## src/rtl/dpll_pkg.sv

```systemverilog
// Shared types and helpers for the DCO-side phase detector of the DPLL.
package dpll_pkg;

  localparam int unsigned FCW_WIDTH = 16;
  localparam int unsigned FRAC_W    = 8;
  localparam int unsigned PE_W      = 16;

  typedef logic signed [PE_W-1:0] phase_err_t;

  typedef enum logic {
    IDLE  = 1'b0,
    TRACK = 1'b1
  } pd_state_e;

  // Accumulate a wide signed error into the 16-bit phase error, clamping at the rails.
  function automatic phase_err_t sat_add16(input phase_err_t acc, input logic signed [31:0] delta);
    logic signed [32:0] sum;
    sum = 33'(acc) + 33'(delta);
    if (sum > 33'sd32767) begin
      return 16'sh7fff;
    end else if (sum < -33'sd32768) begin
      return 16'sh8000;
    end
    return phase_err_t'(sum[15:0]);
  endfunction

endpackage

```

## src/rtl/ref_edge_sync.sv

```systemverilog
// Brings the asynchronous reference clock into the DCO domain and flags its rising edges.
module ref_edge_sync (
  input  logic clk,
  input  logic rst_n,
  input  logic async_in,
  output logic rise_c
);

  logic       meta;
  logic       sync;
  logic       sync_d;
  logic [1:0] sampled;
  logic       armed;

  // armed requires a genuine low sample after reset, so a reference that is
  // already high when reset releases is not mistaken for an edge.
  always_ff @(posedge clk) begin
    if (!rst_n) begin
      meta    <= 1'b0;
      sync    <= 1'b0;
      sync_d  <= 1'b0;
      sampled <= '0;
      armed   <= 1'b0;
    end else begin
      meta    <= async_in;
      sync    <= meta;
      sync_d  <= sync;
      sampled <= {sampled[0], 1'b1};
      armed   <= armed | (sampled[1] & ~sync);
    end
  end

  assign rise_c = sync & ~sync_d & armed;

endmodule

```

## src/rtl/dco_phase_detector.sv

```systemverilog
// Counts DCO cycles per reference period, compares against the FCW and
// accumulates a saturated phase error with lock and reference-loss status.
module dco_phase_detector
  import dpll_pkg::*;
#(
  parameter int unsigned FCW_W       = FCW_WIDTH,
  parameter int unsigned CNT_W       = 12,
  parameter int unsigned LOCK_TOL    = 64,
  parameter int unsigned LOCK_CYCLES = 4
) (
  input  logic             dco_clk,
  input  logic             dco_rst_n,
  input  logic             ref_clk,
  input  logic [FCW_W-1:0] fcw,
  output phase_err_t       phase_err,
  output logic             err_valid,
  output logic             locked,
  output logic             ref_lost
);

  localparam int unsigned MEAS_W = CNT_W + 1;
  localparam int unsigned ERR_W  = MEAS_W + FRAC_W;
  localparam int unsigned LC_W   = $clog2(LOCK_CYCLES + 1);
  localparam logic [CNT_W-1:0]        CNT_MAX = '1;
  localparam logic signed [ERR_W-1:0] TOL_P   = ERR_W'(LOCK_TOL);
  localparam logic signed [ERR_W-1:0] TOL_N   = -TOL_P;

  pd_state_e               state_q;
  pd_state_e               state_d;
  logic                    ref_edge;
  logic                    measure_c;
  logic                    lose_c;
  logic [CNT_W-1:0]        cnt;
  logic [MEAS_W-1:0]       meas_c;
  logic signed [ERR_W-1:0] ferr_c;
  logic signed [ERR_W-1:0] ferr_q;
  logic                    upd_q;
  logic                    in_tol_c;
  logic [LC_W-1:0]         lock_cnt;

  ref_edge_sync u_sync (
    .clk      (dco_clk),
    .rst_n    (dco_rst_n),
    .async_in (ref_clk),
    .rise_c   (ref_edge)
  );

  // meas_c is one wider than cnt so an edge on the saturated count yields 2^CNT_W.
  assign meas_c   = MEAS_W'(cnt) + MEAS_W'(1);
  assign ferr_c   = ERR_W'(fcw) - {meas_c, {FRAC_W{1'b0}}};
  assign in_tol_c = (ferr_q <= TOL_P) && (ferr_q >= TOL_N);

  always_ff @(posedge dco_clk) begin
    if (!dco_rst_n) begin
      state_q <= IDLE;
    end else begin
      state_q <= state_d;
    end
  end

  // An edge takes priority over counter saturation.
  always_comb begin
    state_d   = state_q;
    measure_c = 1'b0;
    lose_c    = 1'b0;
    unique case (state_q)
      IDLE: begin
        if (ref_edge) begin
          state_d = TRACK;
        end
      end
      TRACK: begin
        if (ref_edge) begin
          measure_c = 1'b1;
        end else if (cnt == CNT_MAX) begin
          state_d = IDLE;
          lose_c  = 1'b1;
        end
      end
      default: state_d = IDLE;
    endcase
  end

  always_ff @(posedge dco_clk) begin
    if (!dco_rst_n) begin
      cnt       <= '0;
      ferr_q    <= '0;
      upd_q     <= 1'b0;
      phase_err <= '0;
      err_valid <= 1'b0;
      locked    <= 1'b0;
      lock_cnt  <= '0;
      ref_lost  <= 1'b0;
    end else begin
      upd_q     <= measure_c;
      err_valid <= upd_q;
      if (measure_c) begin
        ferr_q <= ferr_c;
      end

      if (ref_edge) begin
        cnt <= '0;
      end else if (cnt != CNT_MAX) begin
        cnt <= cnt + CNT_W'(1);
      end

      if (ref_edge) begin
        ref_lost <= 1'b0;
      end else if (lose_c) begin
        ref_lost <= 1'b1;
      end

      if (lose_c) begin
        phase_err <= '0;
        lock_cnt  <= '0;
        locked    <= 1'b0;
      end else if (upd_q) begin
        phase_err <= sat_add16(phase_err, 32'(ferr_q));
        if (in_tol_c) begin
          if (lock_cnt != LC_W'(LOCK_CYCLES)) begin
            lock_cnt <= lock_cnt + LC_W'(1);
          end
          locked <= (lock_cnt >= LC_W'(LOCK_CYCLES - 1));
        end else begin
          lock_cnt <= '0;
          locked   <= 1'b0;
        end
      end
    end
  end

endmodule

```

## config.mk

```make
export PLATFORM = ihp-sg13g2
export DESIGN_NAME = dco_phase_detector
export DESIGN_NICKNAME = d
export VERILOG_FILES = /design/src/rtl/dpll_pkg.sv /design/src/rtl/ref_edge_sync.sv /design/src/rtl/dco_phase_detector.sv
export SDC_FILE = /design/constraint.sdc
export NUM_CORES = 1
export LEC_CHECK = 0
export ABC_AREA = 0
export BUFFER_PORTS_ARGS = -buffer_cell sg13g2_buf_2
export CAP_MARGIN = 20
export CORE_MARGIN = 20
export CORE_UTILIZATION = 35
export CTS_CLUSTER_DIAMETER = 150
export DETAILED_ROUTE_END_ITERATION = 6
export PLACE_DENSITY_LB_ADDON = 0.1
export SKIP_LAST_GASP = 1
export SLEW_MARGIN = 20
export SYNTH_ARGS = -nofsm -noshare
export SYNTH_HDL_FRONTEND = slang
export SYNTH_SLANG_ARGS = --single-unit
```

## constraint.sdc

```tcl
create_clock -name dco_clk -period 2.6 [get_ports dco_clk]
set_clock_uncertainty 0.1 [all_clocks]
set_input_delay 0.39 -clock dco_clk [delete_from_list [all_inputs] [get_ports dco_clk]]
set_output_delay 0.39 -clock dco_clk [all_outputs]
set_load 0.01 [all_outputs]
```

==> results.txt, run 1 <==
- Status: finished, violations left
- Failing checks: fanout limit
- At the pin with the least slew margin, the transition time is 0.385 ns.
- Design Power: 2700 uW
* Largest delay share family, worst path: compound AO/OA/AOI/OAI gates
- The synthesized netlist occupies a cell area of a little over 9000 um^2.
- Pre-antenna DRT Iters: 4
- Number of stages on the worst hold path: 2
* TritonCTS Buffers: 17
* Count of inserted tapcells: 0
- The detailed router placed 4,628 vias in this run.
* Placed Cells incl. Taps: 728
- The finished cells cover 10,300 um^2.
- CTS tree: built
- Worst endpoint data arrival time: ~2.5 ns
- For this block, the initial DRC count from the detailed router was 202.
* Cells after Synth: 657
- Yosys reg bits: 63
- Required arrival time at the worst endpoint: between 2 and 3 ns
- In this run the horizontal extent of the chip is 202 um.
- Sinks on Clock Net: 63
* Final cycle utilization of the critical path: 0.928
* Time the worst path needs with I/O delays and setup: 2.41 ns
- Row cnt: 42
- In the detailed route, the total length drawn on Metal4 is about 330 um.
- Placed wire-length estimate after detailed placement: 14,400 um
* Number of cells on the worst reg-to-reg path: 11
- At the later pin of the worst-skew pair, clock insertion delay measures 0.31 ns.
- Die extent in y: 202 um
- Cell with the largest stage delay on the worst path: a221oi_1
* Tightest slew margin relative to the limit: 0.847
* Maximum count of clock buffers along a single path: 2
- After detailed routing, the number of remaining DRC violations is 0.
* Share of synthesized area occupied by flip-flops and latches: 0.338
* Via count of the first global-routing pass: between 4,000 and 5,000
- Of the post-synthesis cell area, the dominant cell type holds 0.338.
- The count of pins over their slew limit was 0.
- After detailed placement, the total cell area comes to 9480 um^2.
- Synth top area cells: dfrbpq_1 (34%), o21ai_1 (6.6%), xnor2_1 (6.5%)
- After detailed routing, the Metal3 layer carries 8210 um of wire.
- Number of hold violations in the final report: 0
- The floorplan step defined a core boundary enclosing 25,600 um^2.
- Final Non-Filler Cells: around 750
- Io pins: 38
- The startpoint identified for the worst register-to-register timing path is phase_err[2].
* Layout filler cell count: 1,663
- Routed Antenna Nets: 0
- Deepest level of the CTS H-tree: 4
- The worst hold path terminates at u_sync.meta.
- The worst setup path is launched from a register.
* Peak Freq: 414 MHz
* Quantity of hold-fixing buffers added after cts: 0
* Critical path capture point type: register
- Clock root buffer: buf_8
* Hold Startpoint: ref_clk
- Buffers added on ports: 37
* Global Route Usage Sum: 0.0625
* Total power density per cell area: ~260 nW/um^2
- Dividing the detail-routed wire length by the instance count gives 24.3 um.
- Area overhead of the layout relative to synthesis: 12.7%
- Cell taking the most area after synthesis: dfrbpq_1
- Critical path type: reg -> reg
- In the final layout, the share of cells above drive strength 1 is 0.108.
- For the final routed database, the setup TNS stands at 0 ns.
* Die ar.: 40,600 um^2
- Core occupancy in the finished layout: 0.402
- Slack of the worst reg-to-reg path: between 0.15 and 0.2 ns
- Using the TritonRoute via totals, the vias-per-cell ratio works out to 6.15.
- Synth cell types: 40
- Setup violations, final: 0
- Initial Utilization: 0.357
- Clock-pin slew was measured on the worst setup and hold paths at 0.03 ns.
* Metal2 layer wirelength in the final routing: 9700 um
- Overall routed net length: between 15,000 and 20,000 um
- WP depth: 11
- Max-fanout violation count: 1
* Worst reg2reg path endpoint: phase_err[8]
- Entering global routing, the biggest net connects 17 pins.
- After global routing the overflow that remains totals 0.
- The number of buffers and inverters on the critical path is 1.
- Peak fanout along the critical path: 8
* Initial antenna violation count: 0
* Count of warnings emitted by yosys: 1
- Chain of cells forming the critical path: nor2_1 > o21ai_1 > o21ai_1 > a221oi_1 > a221oi_1 > or3_1 > a21oi_2 > nor4_2 > buf_2 > o21ai_1 > a21oi_2
- In the final design database the tool counted 773 nets.
* Leakage power summed over all cells: about 1.0 uW
- Global-route wire length before repair: 29,100 um
- Slowest Stage Delay on Critical Path: approximately 0.32 ns
* Total inserted antenna cells: 0
* Max Cap Violations: 0
- Class of the most critical hold timing path: in -> reg
* Peak supply drop: 0.00642 V
* Routability congestion estimate from global placement: 0.493
* Library cell appearing most often on the critical path: o21ai_1
* Mean instance size in the synthesized netlist: 13.9 um^2
worst reg2reg max path: stages, from the launching register on:
cell	delay (ns)
dfrbpq_1	0.23
nor2_1	0.16
o21ai_1	0.10
o21ai_1	0.22
a221oi_1	0.17
a221oi_1	0.32
or3_1	0.18
a21oi_2	0.09
nor4_2	0.30
buf_2	0.22
o21ai_1	0.10
a21oi_2	0.08
cells by family after synthesis:
| group | Yosys count | share of synthesized area |
|---|---|---|
| other | 1 | 0.000795 |
| multiplexers | 12 | 0.0240 |
| flip-flops | 63 | 0.338 |
| AND/OR/NAND/NOR | 258 | 0.259 |
| AO/OA/AOI/OAI | 182 | 0.203 |
| XOR/XNOR | 53 | 0.0843 |
| buffers and inverters | 88 | 0.0912 |
worst max path at each step:
stage            startpoint            to  slack (ns)
2_1_floorplan  phase_err[0]  phase_err[2]        0.57
3_3_place_gp   phase_err[2]  phase_err[8]        0.16
3_5_place_dp   phase_err[2]  phase_err[8]        0.12
4_1_cts           ferr_q[2]  phase_err[2]        0.09
5_1_grt        phase_err[2]  phase_err[7]       -0.02
6_report       phase_err[2]  phase_err[8]        0.19
power breakdown:
group          switching (uW)  total, uW  internal, uW
combinational            56.2       94.0          37.7
sequential               7.66       1330          1330
clock                     348       1270           921
sequential cells by signal (all words and copies together) (netlist names), 2 cells and up:
register        cells
lock_cnt            3
u_sync.sampled      2
cnt                12
phase_err          16
ferr_q             21
what timing repair did:
action | 4_1_cts | 5_1_grt
resized for setup | 0 | 0
endpoints found under the setup margin | 0 | 8
setup buffers | 0 | 7
layer usage:
layer	part of all wire	up-vias	track usage
Metal1	-	2453	-
Metal4	0.018	2	0
Metal3	0.45	84	0.102
Metal2	0.53	2089	0.153
Metal5	0.0014	-	0
cells in the final DEF, fill, tap and decap left out, drive strengths merged, types with 5 or more instances in the layout:
| master | n |
|---|---|
| nor4 | 11 |
| dfrbpq | 63 |
| xnor2 | 41 |
| and4 | 8 |
| buf | 98 |
| xor2 | 12 |
| nor3 | 29 |
| tiehi | 63 |
| nor2 | 53 |
| mux2 | 12 |
| inv | 24 |
| a21o | 13 |
| nand4 | 11 |
| a22oi | 17 |
| and2 | 28 |
| or2 | 14 |
| o21ai | 66 |
| nand3 | 20 |
| nand2b | 10 |
| nand2 | 41 |
| nor2b | 16 |
| a21oi | 75 |
| and3 | 7 |
| a221oi | 11 |
| nand3b | 5 |
synth_stat cells, drive strengths merged:
cell	n
nand2b	10
o21ai	66
dfrbpq	63
inv	23
nand3	20
and4	8
mux2	12
xor2	12
a21o	13
buf	65
nor2	53
a22oi	17
or4	2
a21oi	75
nor3	29
and2	28
a221oi	11
nand2	41
xnor2	41
nor2b	16
or2	14
tiehi	1
or3	3
nor4	11
and3	7
nand3b	5
nand4	11
stage by stage:
stage	hold slack, ns	worst slack (ns)
2_1_floorplan	0.149	0.571
5_1_grt	0.124	-0.0202
4_1_cts	0.111	0.0932
3_5_place_dp	0.151	0.123
6_report	0.145	0.186
3_3_place_gp	0.151	0.159
cell type report:
class / instances / area, um^2 / area share
multi-input combinational: 505 / 5200 / 0.506
sequential: 63 / 3090 / 0.300
clock buffer: 17 / 749 / 0.0728
timing repair buffer: 81 / 660 / 0.0642
tie: 63 / 457 / 0.0444
inverter: 23 / 125 / 0.0122
clock inverter: 1 / 5.44 / 0.000529
Note: power is estimated with default switching activity, not from simulation.
==> run 2: changes to the inputs <==
--- a/config.mk
+++ b/config.mk
@@ -5,7 +5,7 @@
 export SDC_FILE = /design/constraint.sdc
 export NUM_CORES = 1
 export LEC_CHECK = 0
-export ABC_AREA = 0
+export ABC_AREA = 1
 export BUFFER_PORTS_ARGS = -buffer_cell sg13g2_buf_2
 export CAP_MARGIN = 20
 export CORE_MARGIN = 20
==> run 2 against run 1 <==
  * Via count is 27% lower
  * Largest power group unchanged
  * Sequential cell count is the same
  * Non-clock buffer count decreased by 11
  * First-iteration DRC count decreased by 55%
  * Hold slack lost 0.019 ns
  * The flow still finishes with violations (fanout limit)
  * Area after synthesis down 20%
  * Die area decreased by 16%
  * Critical endpoint is now phase_err[3]
==> results.txt, run 2 <==
- The per-instance average area after synthesis was 13.9 um^2 (about the same).
- Status: finished, violations left (unchanged).
- Global-route wire length before repair: 20,500 um (was 29,100 um)
- Area share of and/or/nand/nor cells after synthesis: 0.250 (was 0.259)
- Clock root buffer: buf_8 (unchanged)
- The minimum clock period after layout came to 2.38 ns (was 2.41 ns).
* Portion of total power attributed to sequential cells: 0.494 (about the same)
* Deepest level of the CTS H-tree: 4 (unchanged)
* Cell with the largest stage delay on the worst path: dfrbpq_2 (was a221oi_1)
- The area of the die came to 34,100 um^2 (was 40,600 um^2).
- The remaining number of nets flagged by the antenna check after routing came to 0 (unchanged).
- The sum of Metal3 wire segment lengths after detailed routing was 5560 um (was 8210 um).
- Placed wire-length estimate after detailed placement: 9700 um (was 14,400 um)
- Largest registers in the final layout: ferr_q (21), phase_err (16), cnt (12) (unchanged).
* Placed standard-cell area: 8030 um^2 (was 9480 um^2)
- The total routing usage reported by global routing came to 0.0526 (was 0.0625).
- Total grt overflow: 0 (unchanged)
* Metal2 layer wirelength in the final routing: 6760 um (was 9700 um)
- Worst path setup slack after routing: 0.223 ns (was 0.186 ns)
- The Metal4 wire length came to 163 um (was 333 um).
* Ratio of cells with drive above 1 in the final layout: 0.179 (was 0.108)
* Required arrival time at the worst endpoint: 2.67 ns (was 2.68 ns)
* Class of the most critical hold timing path: in -> reg (unchanged)
- Total inserted antenna cells: 0 (unchanged)
- The number of buffers added by the clock tree synthesis step was 17 (unchanged).
- The count of pins over their slew limit is 0 (unchanged).
* Count of inserted tapcells: 0 (unchanged)
- Row cnt: 37 (was 42)
- Compound-gate portion of the synthesized area: 0.152 (was 0.203)
- The most common cell after layout, fill and taps aside is nand2_1 (was o21ai_1).
* Number of flip-flops in the largest register: 21 (unchanged)
- The count of port buffers added during placement was 37 (unchanged).
* Setup violations, final: 0 (unchanged)
- The initial core utilization was 0.363 (was 0.357).
* Yosys reg bits: 63 (unchanged)
* Maximum count of clock buffers along a single path: 2 (unchanged)
- Fraction of synthesized cell area in xor and xnor cells: 0.0890 (was 0.0843)
- Peak fanout along the critical path: 7 (was 8)
* Core occupancy in the finished layout: 0.443 (was 0.402)
- The count of cell types in the netlist was 31 (was 40).
- The clock latency of the later-clocked register in the worst-skew pair is 0.30 ns (was 0.31 ns).
- The detailed-route vias per instance came to 5.12 (was 6.15).
- Die extent in y: 185 um (was 202 um)
- The proportion of total power due to net switching was 0.153 (about the same).
* Cells after Synth: 527 (was 657)
* Die X: 185 um (was 202 um)
- The number of remaining DRC errors came to 0 (unchanged).
* Iteration-0 DRC Markers: 91 (was 202)
- Logic pwr share: 0.029 (was 0.035)
- Sinks on Clock Net: 63 (unchanged)
- Clock network fraction of total power: 0.477 (was 0.471)
* Max-fanout violation count: 1 (unchanged)
- The number of placed I/O pins is 38 (unchanged).
- The worst endpoint data arrival time came to 2.45 ns (was 2.49 ns).
* Floorplan core area: 20,200 um^2 (was 25,600 um^2)
- The post-route standard cell area excluding fillers was 8950 um^2 (was 10,300 um^2).
- The cell-internal power was 2270 uW (was 2280 uW).
* Routability congestion estimate from global placement: 0.475 (was 0.493)
- The layout overhead on the synthesized area is 22.0% (was 12.7%).
- Overall routed net length: 12,500 um (was 18,300 um)
- Pre-antenna DRT Iters: 4 (unchanged)
* Pre-CTS setup slack: 0.104 ns (was 0.123 ns)
- The count of final hold-check violations was 0 (unchanged).
* Average routed wire per standard cell: 19.0 um (was 24.3 um)
* Total power density per cell area: 300 nW/um^2 (was 262 nW/um^2)
* Critical path type: reg -> reg (unchanged)
- The startpoint class of the critical path is a register (unchanged).
* Ranking of synthesized cells by instance count: nand2_1 (78), inv_1 (68), dfrbpq_1 (63), a21oi_1 (56), o21ai_1 (45) (was o21ai_1 (66), a21oi_1 (63), dfrbpq_1 (63), nor2_1 (51))
- Net count of the finished layout: 678 (was 773)
- The clock tree from TritonCTS is built (unchanged).
* Library cell appearing most often on the critical path: nand2_2 (was o21ai_1)
- Cell area after synthesis: 7340 um^2 (was 9130 um^2)
* Switching power: 411 uW (was 412 uW)
- Failing checks: fanout limit (unchanged).
- Tightest slew margin relative to the limit: 0.895 (was 0.847)
- Post-Route Setup TNS: 0 ns (unchanged)
- Commonest cells after routing, fill and taps aside: nand2_1 (75), inv_1 (69), tiehi (63) (was o21ai_1 (66), a21oi_1 (63), dfrbpq_1 (63), tiehi (63), nor2_1 (51)).
- Via count of the first global-routing pass: 3,508 (was 4,636)
- Cell taking the most area after synthesis: dfrbpq_1 (unchanged)
- The overall via count from detail_route is 3,366 (was 4,628).
- The area fraction of the dominant cell type after synthesis is 0.421 (was 0.338).
- Share of synthesized area occupied by flip-flops and latches: 0.421 (was 0.338)
* Max Cap Violations: 0 (unchanged)
- Most common cell in the synthesized netlist: nand2_1 (was o21ai_1)
* Critical path capture point type: register (unchanged)
* Multiplexer fraction of the synthesized cell area: 0 (was 0.0240)
* Peak supply drop: 0.00423 V (was 0.00642 V)
- The clock slew seen by the registers of the worst setup and hold paths was 0.03 ns (about the same).
* Most used DFF post-synth: dfrbpq_1 (unchanged)
* Slowest Stage Delay on Critical Path: 0.20 ns (was 0.32 ns)
- The initial antenna violation count is 0 (unchanged).
* Peak Freq: 421 MHz (was 414 MHz)
- The main combinational cell family by area after synthesis was simple AND/OR/NAND/NOR gates (unchanged).
* Leakage power summed over all cells: 0.745 uW (was 0.998 uW)
- The yosys synthesis warning count is 1 (unchanged).
* Largest net degree at the start of global routing: 17 (unchanged)
- The period utilization was 0.914 (was 0.928).
- Synth top area cells: dfrbpq_1 (42%), nand2_1 (7.7%), a21oi_1 (6.9%) (was dfrbpq_1 (34%), o21ai_1 (6.6%), xnor2_1 (6.5%))
* Most flop-heavy register: ferr_q (unchanged)
- Worst-margin pin slew: 0.263 ns (was 0.385 ns)
[run 2: changes by cell type in the layout (fill, tap and decap cells not counted), moves of 12 or more]
cell / before / now
nand2_2: 0 / 33
xnor2_1: 41 / 29
and2_1: 28 / 5
o21ai_1: 66 / 45
nor2_1: 51 / 37
inv_1: 24 / 69
nand2_1: 41 / 75
buf_1: 41 / 28
a22oi_1: 17 / 1
nor3_1: 27 / 6
[run 2: logic make-up (layout without fill, tap and decap cells)]
| group | after synthesis | after routing |
|---|---|---|
| flops | 63 | 63 |
| simple gates | 215 | 215 |
| xor+xnor | 45 | 45 |
| other cells | 1 | 63 |
| compound gates | 115 | 115 |
| buf+inv | 88 | 157 |
[run 2: power by group through the flow]
| stage | clock network (uW) | registers (uW) | logic, uW |
|---|---|---|---|
| 2_1_floorplan | 0 | 1340 | 56.3 |
| 5_1_grt | 1360 | 1320 | 89.2 |
| 6_report | 1280 | 1330 | 77.7 |
| 3_5_place_dp | 0 | 1340 | 76.9 |
| 4_1_cts | 1310 | 1320 | 77.2 |
| 3_3_place_gp | 0 | 1340 | 76.6 |
[run 2: what timing repair did]
action,CTS,global route
setup endpoints to repair,0,16
hold buffers,0,0
setup buffers,0,13
gates resized for setup,0,13
[run 2: path summary, 6_finish.rpt]
| kind | cells after the start | slack, ns | startpoint | to |
|---|---|---|---|---|
| setup / recovery | 27 | 0.22 | ferr_q[0] | phase_err[3] |
| hold / removal | 1 | 0.13 | dco_rst_n | u_sync.sampled[0] |
| hold reg to reg | 2 | 0.15 | u_sync.meta | u_sync.sync |
| setup reg to reg | 27 | 0.22 | ferr_q[0] | phase_err[3] |
[run 2: final cells by class]
type                            count  area [um^2]
Inverter                           69          377
Sequential cell                    63         3090
Tie cell                           63          457
Fill cell                        1281        11300
Multi-Input combinational cell    375         3640
Clock inverter                      1         5.44
Clock buffer                       17          749
Timing Repair Buffer               70          633
[run 2: layer usage]
metal	track usage	part of all wire	vias up
Metal1	-	-	1934
Metal2	0.129	0.54	1400
Metal3	0.0866	0.45	32
Metal4	0	0.013	0
Metal5	0	0	-
[run 2: worst max-delay path: cells and delay by family (launching register included)]
| kind | cells | cell delay, ns |
|---|---|---|
| AO/OA/AOI/OAI | 2 | 0.23 |
| buffers and inverters | 1 | 0.09 |
| flip-flops | 1 | 0.20 |
| AND/OR/NAND/NOR | 24 | 1.62 |
[run 2: metrics by stage]
| stage | hold slack (ns) | power (uW) | std cells |
|---|---|---|---|
| after floorplan | 0.141 | 1390 | 589 |
| after global placement | 0.145 | 1410 | 627 |
| after detailed placement | 0.146 | 1410 | 627 |
| after CTS | 0.106 | 2710 | 645 |
| after global routing | 0.102 | 2770 | 658 |
| final | 0.126 | 2680 | 658 |
